## config.mk

```make
export PLATFORM = ihp-sg13g2
export DESIGN_NAME = dram_arbiter
export DESIGN_NICKNAME = d
export VERILOG_FILES = /design/src/rtl/dram_arb_pkg.sv /design/src/rtl/dram_arb_perf.sv /design/src/rtl/dram_arbiter.sv
export SDC_FILE = /design/constraint.sdc
export NUM_CORES = 1
export LEC_CHECK = 0
export BUFFER_PORTS_ARGS = -buffer_cell sg13g2_buf_2
export CAP_MARGIN = 10
export CORE_MARGIN = 30
export CORE_UTILIZATION = 51
export CTS_CLUSTER_SIZE = 5
export DETAILED_ROUTE_END_ITERATION = 7
export PLACE_DENSITY = 0.88
export SYNTH_ARGS = -nofsm -noshare
export SYNTH_HDL_FRONTEND = slang
export SYNTH_HIERARCHICAL = 1
export SYNTH_SLANG_ARGS = --single-unit
```

## constraint.sdc

```tcl
create_clock -name clk -period 2.6 [get_ports clk]
set_input_delay 0.26 -clock clk [delete_from_list [all_inputs] [get_ports clk]]
set_output_delay 0.26 -clock clk [all_outputs]
set_load 0.1 [all_outputs]
```

## src/rtl/dram_arb_pkg.sv

```systemverilog
// Shared types for the data-RAM arbiter: requester identity, FSM states and
// the byte-strobe width used on every write-enable port.
package dram_arb_pkg;

   localparam int unsigned STRB_W = 4;

   typedef enum logic {
      OWN_CPU = 1'b0,
      OWN_DBG = 1'b1
   } owner_e;

   typedef enum logic {
      ARB  = 1'b0,
      LOCK = 1'b1
   } arb_state_e;

endpackage

```

## src/rtl/dram_arb_perf.sv

```systemverilog
// Saturating performance counters for the data-RAM arbiter.
// Compiled only when DRAM_ARB_PERF_EN is defined.
`ifdef DRAM_ARB_PERF_EN
module dram_arb_perf
   import dram_arb_pkg::*;
(
   input  logic        clk,
   input  logic        rst_n,
   input  logic        stall_i,
   input  logic        dbg_gnt_i,
   output logic [31:0] perf_cpu_stall_o,
   output logic [31:0] perf_dbg_gnt_o
);

   // Count CPU stall cycles and debug grants, holding at all-ones.
   always_ff @(posedge clk) begin
      if (!rst_n) begin
         perf_cpu_stall_o <= '0;
         perf_dbg_gnt_o   <= '0;
      end else begin
         if (stall_i && (perf_cpu_stall_o != '1))
            perf_cpu_stall_o <= perf_cpu_stall_o + 32'd1;
         if (dbg_gnt_i && (perf_dbg_gnt_o != '1))
            perf_dbg_gnt_o <= perf_dbg_gnt_o + 32'd1;
      end
   end

endmodule
`endif

```

## src/rtl/dram_arbiter.sv

```systemverilog
// Data-RAM arbiter between the CPU MEM-stage port and the debug/loader port.
// Round-robin on contention, debug lock with a bounded CPU starvation window,
// one-cycle read return to the owning requester.
// Optional feature macro: DRAM_ARB_PERF_EN (adds stall / debug-grant counters).
module dram_arbiter
   import dram_arb_pkg::*;
#(
   parameter int unsigned ADDR_WIDTH = 16,
   parameter int unsigned DATA_WIDTH = 32,
   parameter int unsigned LOCK_MAX   = 8
) (
   input  logic                  clk,
   input  logic                  rst_n,
   input  logic                  cpu_req_i,
   input  logic [STRB_W-1:0]     cpu_we_i,
   input  logic [ADDR_WIDTH-1:0] cpu_addr_i,
   input  logic [DATA_WIDTH-1:0] cpu_wdata_i,
   output logic                  cpu_gnt_o,
   output logic                  cpu_rvalid_o,
   output logic [DATA_WIDTH-1:0] cpu_rdata_o,
   output logic                  stall_o,
   input  logic                  dbg_req_i,
   input  logic [STRB_W-1:0]     dbg_we_i,
   input  logic [ADDR_WIDTH-1:0] dbg_addr_i,
   input  logic [DATA_WIDTH-1:0] dbg_wdata_i,
   input  logic                  dbg_lock_i,
   output logic                  dbg_gnt_o,
   output logic                  dbg_rvalid_o,
   output logic [DATA_WIDTH-1:0] dbg_rdata_o,
`ifdef DRAM_ARB_PERF_EN
   output logic [31:0]           perf_cpu_stall_o,
   output logic [31:0]           perf_dbg_gnt_o,
`endif
   output logic                  mem_en_o,
   output logic [STRB_W-1:0]     mem_we_o,
   output logic [ADDR_WIDTH-1:0] mem_addr_o,
   output logic [DATA_WIDTH-1:0] mem_wdata_o,
   input  logic [DATA_WIDTH-1:0] mem_rdata_i
);

   localparam logic [7:0] LOCK_MAX_C = 8'(LOCK_MAX);

   arb_state_e            state_q;
   owner_e                last_gnt_q;
   logic [7:0]            lock_cnt_q;
   logic                  rd_pending_q;
   owner_e                rd_owner_q;
   logic [DATA_WIDTH-1:0] cpu_rdata_q;
   logic [DATA_WIDTH-1:0] dbg_rdata_q;

   logic cpu_gnt;
   logic dbg_gnt;
   logic cpu_rd;
   logic dbg_rd;

   // Per-cycle grant decision; nothing is granted while reset is held.
   always_comb begin
      cpu_gnt = 1'b0;
      dbg_gnt = 1'b0;
      if (rst_n) begin
         if ((state_q == LOCK) && dbg_lock_i) begin
            // Debug owns the RAM, except for one forced CPU slot after
            // LOCK_MAX locked debug grants, or when debug is idle.
            if ((lock_cnt_q == LOCK_MAX_C) && cpu_req_i)
               cpu_gnt = 1'b1;
            else if (dbg_req_i)
               dbg_gnt = 1'b1;
            else
               cpu_gnt = cpu_req_i;
         end else begin
            // Round-robin; a lock-release cycle in LOCK is arbitrated here too.
            if (cpu_req_i && dbg_req_i) begin
               if (last_gnt_q == OWN_DBG)
                  cpu_gnt = 1'b1;
               else
                  dbg_gnt = 1'b1;
            end else begin
               cpu_gnt = cpu_req_i;
               dbg_gnt = dbg_req_i;
            end
         end
      end
   end

   assign cpu_gnt_o = cpu_gnt;
   assign dbg_gnt_o = dbg_gnt;
   assign stall_o   = cpu_req_i & ~cpu_gnt;

   assign cpu_rd = cpu_gnt && (cpu_we_i == '0);
   assign dbg_rd = dbg_gnt && (dbg_we_i == '0);

   // Route the granted requester onto the RAM port; quiet when idle.
   always_comb begin
      mem_en_o    = cpu_gnt | dbg_gnt;
      mem_we_o    = '0;
      mem_addr_o  = '0;
      mem_wdata_o = '0;
      if (dbg_gnt) begin
         mem_we_o    = dbg_we_i;
         mem_addr_o  = dbg_addr_i;
         mem_wdata_o = dbg_wdata_i;
      end else if (cpu_gnt) begin
         mem_we_o    = cpu_we_i;
         mem_addr_o  = cpu_addr_i;
         mem_wdata_o = cpu_wdata_i;
      end
   end

   // Arbitration FSM: round-robin history, lock entry/exit and lock counter.
   always_ff @(posedge clk) begin
      if (!rst_n) begin
         state_q    <= ARB;
         last_gnt_q <= OWN_DBG;
         lock_cnt_q <= '0;
      end else begin
         if (cpu_gnt)
            last_gnt_q <= OWN_CPU;
         else if (dbg_gnt)
            last_gnt_q <= OWN_DBG;

         case (state_q)
            ARB: begin
               // The grant that takes the lock is the first locked debug grant.
               if (dbg_lock_i && dbg_gnt) begin
                  state_q    <= LOCK;
                  lock_cnt_q <= 8'd1;
               end
            end
            LOCK: begin
               if (!dbg_lock_i) begin
                  state_q    <= ARB;
                  lock_cnt_q <= '0;
               end else if (cpu_gnt && (lock_cnt_q == LOCK_MAX_C)) begin
                  lock_cnt_q <= '0;
               end else if (dbg_gnt && (lock_cnt_q != LOCK_MAX_C)) begin
                  lock_cnt_q <= lock_cnt_q + 8'd1;
               end
            end
            default: begin
               state_q    <= ARB;
               lock_cnt_q <= '0;
            end
         endcase
      end
   end

   // Read tracking: remember who owns the data returning next cycle.
   always_ff @(posedge clk) begin
      if (!rst_n) begin
         rd_pending_q <= 1'b0;
         rd_owner_q   <= OWN_CPU;
         cpu_rdata_q  <= '0;
         dbg_rdata_q  <= '0;
      end else begin
         rd_pending_q <= cpu_rd | dbg_rd;
         rd_owner_q   <= dbg_gnt ? OWN_DBG : OWN_CPU;
         if (cpu_rvalid_o)
            cpu_rdata_q <= mem_rdata_i;
         if (dbg_rvalid_o)
            dbg_rdata_q <= mem_rdata_i;
      end
   end

   // Read data passes straight through in the return cycle, held otherwise.
   assign cpu_rvalid_o = rst_n & rd_pending_q & (rd_owner_q == OWN_CPU);
   assign dbg_rvalid_o = rst_n & rd_pending_q & (rd_owner_q == OWN_DBG);
   assign cpu_rdata_o  = cpu_rvalid_o ? mem_rdata_i : cpu_rdata_q;
   assign dbg_rdata_o  = dbg_rvalid_o ? mem_rdata_i : dbg_rdata_q;

`ifdef DRAM_ARB_PERF_EN
   dram_arb_perf u_perf (
      .clk              (clk),
      .rst_n            (rst_n),
      .stall_i          (stall_o),
      .dbg_gnt_i        (dbg_gnt),
      .perf_cpu_stall_o (perf_cpu_stall_o),
      .perf_dbg_gnt_o   (perf_dbg_gnt_o)
   );
`else
   // No performance counters in this build.
`endif

endmodule

```

==> flow_summary.toml, run 1 <==
[synth]
ys_types = 32
synthMuxAreaShare_pct = 15.0
yosys.area_share.simple_pct = 19.1
postSynthAreaPerCell_sq_um = 16.3
synth-xor-area-share_pct = 0
syn_inst = 490
synth_compound_area_share_pct = 8.70
seq_area_frac_synth_pct = 46.5
yosysWarnings = 3
ys.flop_type = "dfrbpq_1"
synth_comb_area_leader = "simple AND/OR/NAND/NOR gates"
syn_area_sq_um = 8010
synth_seq_cells = 76

[cts]
cts_buffers = 17
cts_htree_levels = 4
cts_sinks = 76
post_cts_resized = 0
cts-root-buf = "buf_4"
cts_tree = "built"
clk_path_buf_depth = 2
path_clk_slew_ns = 0.03
postCtsSetupBuffers = 0
clk_latency_ns = 0.33
cts_hold_buf = 0

[timing]
finalCriticalPeriod_ns = 2.26
rsz0062_at_grt = "no"
setup_viol_count_final = 0
worst_pin_slew_ns = 0.397
relSlewSlack_pct = 84.2
drv_slew = 0
skew_ns = 0.00452
post-route-period-util_pct = 87.0
hold_viol_final = 0
max_freq_mhz = 442
setup_tns_ns = 0
final.setup.worst_slack_ns = 0.338
holdWs_ns = 0.151
drv_fanout = 1

[detailed_routing]
drtIter0Drc = 285
drt-wirelength-per-cell_um = 30.1
antenna_left = 0
firstDrtPassIters = 4
remaining_drc_errors = 0
vias_per_cell = 5.16
wl_metal2_um = 11400
via_count = 4426
wl_um = 25800
wl_metal4_um = 968
metal3_length_um = 13300
top_layer = "Metal5"

[final_layout]
post-route-util_pct = 74.1
finalNonFillerCells = 857
stdcell_area_sq_um = 11500
syn_to_final_growth_pct = 43.9
final_common_cell = "buf_2"
final_cell_mix = "254 x buf_2, 76 x dfrbpq_1, 76 x tiehi"
drive_above_1_share_pct = 33.5
fin_nets = 996
fillCellCount = 670
n_antenna_cell = 0

[critical_path]
path_max_fanout = 8
crit_type = "reg2out"
crit_path_end_kind = "output port"
setup.worst_path.start_class = "flip-flop"
reg2reg_to = "rd_pending_q$_SDFF_PN0_"
r2r_setup_slack_ns = 1.30
required_ns = 2.34
arrival_ns = 2.00
timing.rr.start = "lock_cnt_q[0]$_SDFFE_PN0P_"
rr_worst_depth = 6

[placement]
place_congestion = 0.676
dp_hpwl_um = 22500
dp_cells = 836
port_buffers = 262
pre_cts_slack_ns = 0.619
dpl_cell_area_sq_um = 11100

[die]
start_util_pct = 51.5
rows = 33
ios = 263
die_area_sq_um = 34300
core_area_sq_um = 15600
die_w_um = 185
tap_cells = 0
fp.dieH_um = 185

[hold_path]
hold_path.class = "in2reg"
hold_depth = 4
holdCritStartpoint = "cpu_we_i[3]"
hold-path-endpoint = "rd_pending_q$_SDFF_PN0_"

[power_and_ir_drop]
power_density_nw_per_um2 = 249
ir_drop_v = 0.00605
leakage_nw = 351
power.total_mw = 2.87

[grt]
grt_max_degree = 17
grt_overflow_total = 0
grt_pass1_vias = 4599
grt_pass1_wl_um = 36300
grt_util_all_layers_pct = 9.93
antenna_found_initial = 0

[flow_run]
max_cap_violations = 0

[run_status]
violations = "max-fanout violations"
status = "finished, violations left"
==> report_power, final <==
group	switching [mW]	internal (mW)	total, mW
Sequential	0.00350	1.59	1.59
Clock	0.306	0.468	0.774
Combinational	0.352	0.155	0.507
Total	0.661	2.21	2.87
==> synth_stat cells, types with 3 or more instances <==
master / instances / share of area [%]
nand2_1: 65 / 5.9
o21ai_1: 60 / 6.8
nor3_1: 7 / 0.79
nand4_1: 5 / 0.68
mux2_1: 65 / 15
dfrbpq_1: 76 / 46
buf_2: 9 / 1.0
nand2b_1: 3 / 0.34
and2_1: 69 / 7.8
nand3_1: 5 / 0.57
nor2b_1: 4 / 0.45
buf_4: 4 / 0.72
a22oi_1: 3 / 0.41
buf_8: 3 / 0.88
buf_16: 5 / 2.8
nand3b_1: 3 / 0.48
inv_1: 62 / 4.2
buf_1: 11 / 1.0
a21oi_1: 7 / 0.79
nor2_1: 12 / 1.1
==> registers in the layout, indices dropped and copies added (netlist names) <==
register / flops
cpu_rdata_q: 32
dbg_rdata_q: 32
lock_cnt_q: 8
last_gnt_q: 1
rd_owner_q: 1
rd_pending_q: 1
state_q: 1
==> area by class of cell <==
cell class	count	area (sq um)	area share, %
clock buffers	17	392	3.40
clock inverters	4	21.8	0.189
inverters	62	337	2.93
multi-input cells	319	3430	29.7
flip-flops and latches	76	3720	32.3
tie cells	76	552	4.78
repair buffers	303	3080	26.7
==> metal layers <==
metal   up-vias  global-route usage [%]
Metal1     2293                       -
Metal3      145                    17.8
Metal2     1986                    22.2
Metal4        2                   0.169
Metal5        -                       0
==> cell families (layout without fill, tap and decap cells) <==
logic type | Yosys count | after routing
and+or+nand+nor | 179 | 179
DFF | 76 | 76
muxes | 66 | 66
other | 1 | 76
buffers and inverters | 94 | 386
AOI/OAI and AO/OA | 74 | 74
==> worst max-delay path, stage by stage, from the launching register on <==
cell,delay (ns)
dfrbpq_1,0.24
nor4_2,0.20
nand4_1,0.22
a21oi_2,0.15
buf_1,0.22
buf_1,0.20
nand2_1,0.09
o21ai_1,0.08
buf_2,0.27
==> worst max path at each step <==
stage,startpoint,end,slack (ns),cells past startpoint
floorplan,dbg_lock_i,mem_addr_o[0],0.76,7
global placement,rst_n,dbg_rdata_o[3],0.69,7
detailed placement,rst_n,cpu_rdata_o[8],0.62,8
CTS,lock_cnt_q[0]$_SDFFE_PN0P_,mem_addr_o[0],0.35,8
global route,lock_cnt_q[0]$_SDFFE_PN0P_,mem_wdata_o[15],0.22,8
finish,lock_cnt_q[0]$_SDFFE_PN0P_,mem_wdata_o[15],0.34,8
Power figures use the tool's default switching activity.
==> run 2, diff against run 1 <==
--- a/config.mk
+++ b/config.mk
@@ -12,4 +12,5 @@
 export CTS_CLUSTER_SIZE = 5
 export DETAILED_ROUTE_END_ITERATION = 7
+export HOLD_SLACK_MARGIN = 0.08
 export PLACE_DENSITY = 0.88
 export SYNTH_ARGS = -nofsm -noshare
==> constraint.sdc (replaced) <==
create_clock -name clk -period 2.6 [get_ports clk]
set_input_delay 0.13 -clock clk [delete_from_list [all_inputs] [get_ports clk]]
set_output_delay 0.13 -clock clk [all_outputs]
set_load 0.1 [all_outputs]
==> run 2 against run 1 <==
Compared with the run above:
- final area is 2.0% lower
- the flow still finishes with violations (max-fanout violations)
- die area unchanged
- clock power about the same
- routed wire length shrank 1.6%
- sequential share of layout area increased by 0.66 points
- clock skew barely moved
- clock-buffer cell count unchanged
- setup slack improved by 0.083 ns
==> flow_summary.toml, run 2 (synthesis gave the netlist of run 1 again) <==
[critical_path]
crit_type = "reg2out"
max_stage_delay_ns = 0.24
crit_path_end_kind = "output port"
slowest_stage = "buf_2"
rr_worst_depth = 7
setup.worst_path.start_class = "flip-flop"
cp_num_buf_inv = 4
cp_common_cell = "buf_1"
arrival_ns = 2.05
crit_family = "buffers and inverters"
path_max_fanout = 8
timing.rr.start = "lock_cnt_q[0]$_SDFFE_PN0P_"
r2r_setup_slack_ns = 0.89
path_cells = "nor4_2 > nand4_1 > a21oi_2 > buf_1 > buf_1 > buf_1 > nand2_1 > o21ai_1 > buf_2"
required_ns = 2.47
reg2reg_to = "rd_pending_q$_SDFF_PN0_"

[detailed_routing]
drtIter0Drc = 215
wl_metal4_um = 705
firstDrtPassIters = 4
vias_per_cell = 5.11
drt-wirelength-per-cell_um = 29.3
metal3_length_um = 13300
wl_metal2_um = 11400
wl_um = 25400
antenna_left = 0
remaining_drc_errors = 0
via_count = 4424

[timing]
post-route-period-util_pct = 83.8
hold_viol_final = 0
final.setup.worst_slack_ns = 0.421
finalCriticalPeriod_ns = 2.18
skew_ns = 0.00433
setup_tns_ns = 0
drv_fanout = 1
relSlewSlack_pct = 82.3
setup_viol_count_final = 0
holdWs_ns = 0.0932
worst_pin_slew_ns = 0.444
max_freq_mhz = 459
drv_slew = 0
rsz0062_at_grt = "no"

[final_layout]
final_cell_mix = "265 x buf_2, 76 x dfrbpq_1, 76 x tiehi"
syn_to_final_growth_pct = 41.0
finalNonFillerCells = 865
post-route-util_pct = 72.6
drive_above_1_share_pct = 33.2
largestRegisters = "cpu_rdata_q (32), dbg_rdata_q (32), lock_cnt_q (8)"
final_common_cell = "buf_2"
fin_nets = 1004
n_antenna_cell = 0
stdcell_area_sq_um = 11300

[placement]
place_congestion = 0.680
port_buffers = 262
dp_cells = 832
pre_cts_slack_ns = 0.807
dpl_cell_area_sq_um = 10700
dp_hpwl_um = 21700

[cts]
cts_htree_levels = 4
post_cts_resized = 0
cts_sinks = 76
path_clk_slew_ns = 0.03
clk_path_buf_depth = 2
cts_buffers = 17
cts-root-buf = "buf_4"
clk_latency_ns = 0.33
cts_tree = "built"

[die]
rows = 33
tap_cells = 0
die_w_um = 185
fp.dieH_um = 185
start_util_pct = 51.5
core_area_sq_um = 15600
ios = 263
die_area_sq_um = 34300

[run_status]
violations = "max-fanout violations"
status = "finished, violations left"

[hold_path]
holdCritStartpoint = "mem_rdata_i[18]"
hold-path-endpoint = "cpu_rdata_q[18]$_SDFF_PN0_"
hold_path.class = "in2reg"
hold_depth = 3

[power_and_ir_drop]
power.total_mw = 2.84
leakage_nw = 358
ir_drop_v = 0.00472
power_density_nw_per_um2 = 251

[grt]
grt_pass1_vias = 4684
grt_overflow_total = 0
grt_util_all_layers_pct = 9.69
grt_pass1_wl_um = 36000
grt_max_degree = 17
antenna_found_initial = 0

[flow_run]
max_cap_violations = 0
[run 2: changes by cell type in the layout (fill, tap and decap cells not counted), sizes merged]
cell,previous run,this run
buf,320,316
dlygate4sd3,0,12
[run 2: layout make-up]
| class | instances | area (sq um) |
|---|---|---|
| fillers | 678 | 4270 |
| flip-flops and latches | 76 | 3720 |
| multi-input cells | 319 | 3430 |
| repair buffers | 311 | 2850 |
| tie cells | 76 | 552 |
| clock buffers | 17 | 392 |
| inverters | 62 | 337 |
| clock inverters | 4 | 21.8 |
[run 2: where the power goes]
part           internal, mW  switching (mW)  total (mW)
logic                 0.128           0.345       0.473
registers              1.59         0.00351        1.59
clock network         0.467           0.305       0.772
[run 2: how the worst max path moves through the flow]
stage	depth (start not counted)	start	endpoint
floorplan	8	lock_cnt_q[0]$_SDFFE_PN0P_	mem_addr_o[0]
global placement	7	rst_n	dbg_rdata_o[23]
detailed placement	9	lock_cnt_q[0]$_SDFFE_PN0P_	mem_addr_o[13]
CTS	8	rst_n	cpu_rdata_o[19]
global route	9	lock_cnt_q[0]$_SDFFE_PN0P_	mem_addr_o[5]
finish	9	lock_cnt_q[0]$_SDFFE_PN0P_	mem_addr_o[13]
[run 2: worst reg2reg max path, stage delays in order (launching register included)]
cell and delay (ns):
dfrbpq_1 0.23, nor4_2 0.19, nand4_1 0.22, o21ai_1 0.10, a21o_2 0.18, buf_1 0.18
o21ai_1 0.10, dlygate4sd3_1 0.38
[run 2: metal layers]
metal   GRT usage (%)  vias to the layer above  share of wire (%)
Metal5              0                        -                  0
Metal4          0.325                        0                2.8
Metal3           17.9                      134                 52
Metal2           20.8                     1979                 45
Metal1              -                     2311                  -
[run 2: repair_timing]
action,4_1_cts,5_1_grt
hold endpoints to repair,9,2
setup buffers,0,0
hold buffers,10,2
==> run 3, diff against run 2 <==
CORE_UTILIZATION = 47   (was 51)
PLACE_DENSITY = 0.82   (was 0.88)
clock period = 2.1 ns   (was 2.6 ns; I/O delays follow)
==> run 3 against run 2 <==
Compared with the run above:
- the flow still finishes with violations (max-fanout violations)
- routed wire length is 11% higher
- utilization grew 3.8 points
- register-to-register slack got worse by 0.60 ns
- sequential share of layout area decreased by 3.8 points
- combinational power grew 36%
- largest power group unchanged
- highest routed layer unchanged
==> flow_summary.toml, run 3 (synthesis gave the netlist of run 1 again) <==
[critical_path]
arrival_ns = 1.87
max_stage_delay_ns = 0.45
path_cells = "dlygate4sd3_1 > buf_2 > buf_1 > nand3_1 > buf_1 > mux2_1 > buf_2"
setup.worst_path.start_class = "input pin"
crit_start = "rst_n"
timing.rr.start = "lock_cnt_q[0]$_SDFFE_PN0P_"
required_ns = 2.00
slowest_stage = "nand3_1"
crit_type = "in2out"
path_max_fanout = 8
crit_path_end_kind = "output port"

[grt]
grt_pass1_wl_um = 40000
grt_pass1_vias = 4818
grt_util_all_layers_pct = 10.3
grt_overflow_total = 0
antenna_found_initial = 0
grt_max_degree = 17

[detailed_routing]
drt-wirelength-per-cell_um = 31.4
antenna_left = 0
metal3_length_um = 13600
wl_metal2_um = 13900
via_count = 4642
drtIter0Drc = 280
wl_um = 28200
firstDrtPassIters = 4
remaining_drc_errors = 0
vias_per_cell = 5.16
wl_metal4_um = 764

[hold_path]
hold_path.class = "reg2reg"
holdCritStartpoint = "lock_cnt_q[7]$_SDFFE_PN0P_"

[cts]
cts_buffers = 17
path_clk_slew_ns = 0.03
clk_latency_ns = 0.34
clk_path_buf_depth = 2
cts_htree_levels = 4
cts_sinks = 76
cts-root-buf = "buf_4"
cts_tree = "built"

[timing]
setup_tns_ns = 0
skew_ns = 0.00909
rsz0062_at_grt = "no"
finalCriticalPeriod_ns = 1.98
drv_fanout = 1
max_freq_mhz = 506
hold_viol_final = 0
relSlewSlack_pct = 79.3
post-route-period-util_pct = 94.1
worst_pin_slew_ns = 0.520
setup_viol_count_final = 0
drv_slew = 0

[flow_run]
max_cap_violations = 0

[final_layout]
fin_nets = 1039
drive_above_1_share_pct = 32.1
syn_to_final_growth_pct = 59.3
final_cell_mix = "241 x buf_2, 76 x dfrbpq_1, 76 x tiehi"
post-route-util_pct = 76.3
final_common_cell = "buf_2"
fillCellCount = 662
largestRegisters = "cpu_rdata_q (32), dbg_rdata_q (32), lock_cnt_q (8)"
n_antenna_cell = 0

[power_and_ir_drop]
power_density_nw_per_um2 = 282
ir_drop_v = 0.00627
leakage_nw = 382

[die]
tap_cells = 0
fp.dieH_um = 191
start_util_pct = 47.9
core_area_sq_um = 16700
rows = 34
ios = 263
die_w_um = 191
die_area_sq_um = 36300

[placement]
port_buffers = 262
dp_hpwl_um = 22200
place_congestion = 0.653

[run_status]
violations = "max-fanout violations"
status = "finished, violations left"
## run 3: changes by cell type in the layout (fill, tap and decap cells not counted)
cell           change
buf_1              +4
buf_16            +26
dlygate4sd3_1     +29
buf_2             -24
## run 3: timing repair
item                                    in CTS  in global routing
endpoints found under the setup margin       0                 22
setup buffers                                0                  0
hold buffers                                41                  0
gates resized for setup                      0                  4
hold endpoints to repair                    43                  0
## run 3: worst paths after layout
path / to / slack (ns) / cells past startpoint
worst min register to register: lock_cnt_q[7]$_SDFFE_PN0P_ / 0.35 / 2
worst max register to register: rd_pending_q$_SDFF_PN0_ / 0.29 / 8
worst max-delay path: dbg_rdata_o[28] / 0.12 / 7
worst min-delay path: lock_cnt_q[7]$_SDFFE_PN0P_ / 0.35 / 2
## run 3: worst max-delay path, delay by kind of cell
kind                   cells  cell delay, ns
buffers and inverters      5            1.10
muxes                      1            0.20
and+or+nand+nor            1            0.45
## run 3: power by group
part | total (mW) | internal, mW | switching [mW]
clock | 0.983 | 0.580 | 0.403
combinational | 0.642 | 0.202 | 0.440
sequential | 1.97 | 1.97 | 0.00446
total | 3.60 | 2.75 | 0.847
## run 3: stage by stage
| step | setup slack [ns] | cells | hold slack (ns) | cell area [sq um] | power [mW] |
|---|---|---|---|---|---|
| after detailed placement | 0.427 | 838 | 0.322 | 11700 | 2.57 |
| after CTS | 0.0613 | 900 | 0.354 | 12800 | 3.57 |
| after global routing | 0.00632 | 900 | 0.377 | 12800 | 3.69 |
| final | 0.124 | 900 | 0.349 | 12800 | 3.60 |
| after global placement | 0.535 | 838 | 0.320 | 11700 | 2.56 |
| after floorplan | 0.473 | 565 | 0.217 | 8550 | 2.40 |
## run 3: routing by layer
metal,global-route usage [%],part of all wire (%),vias to the layer above
Metal5,0,0,-
Metal3,17.4,48,127
Metal2,24.5,49,2131
Metal1,-,-,2384
Metal4,0.135,2.7,0
## run 3: layout make-up
type / count / area, sq um / share of cell area, %
repair buffers: 346 / 4310 / 33.8
tie cells: 76 / 552 / 4.32
flip-flops and latches: 76 / 3720 / 29.2
multi-input cells: 319 / 3430 / 26.8
clock inverters: 4 / 21.8 / 0.171
clock buffers: 17 / 392 / 3.07
inverters: 62 / 337 / 2.64
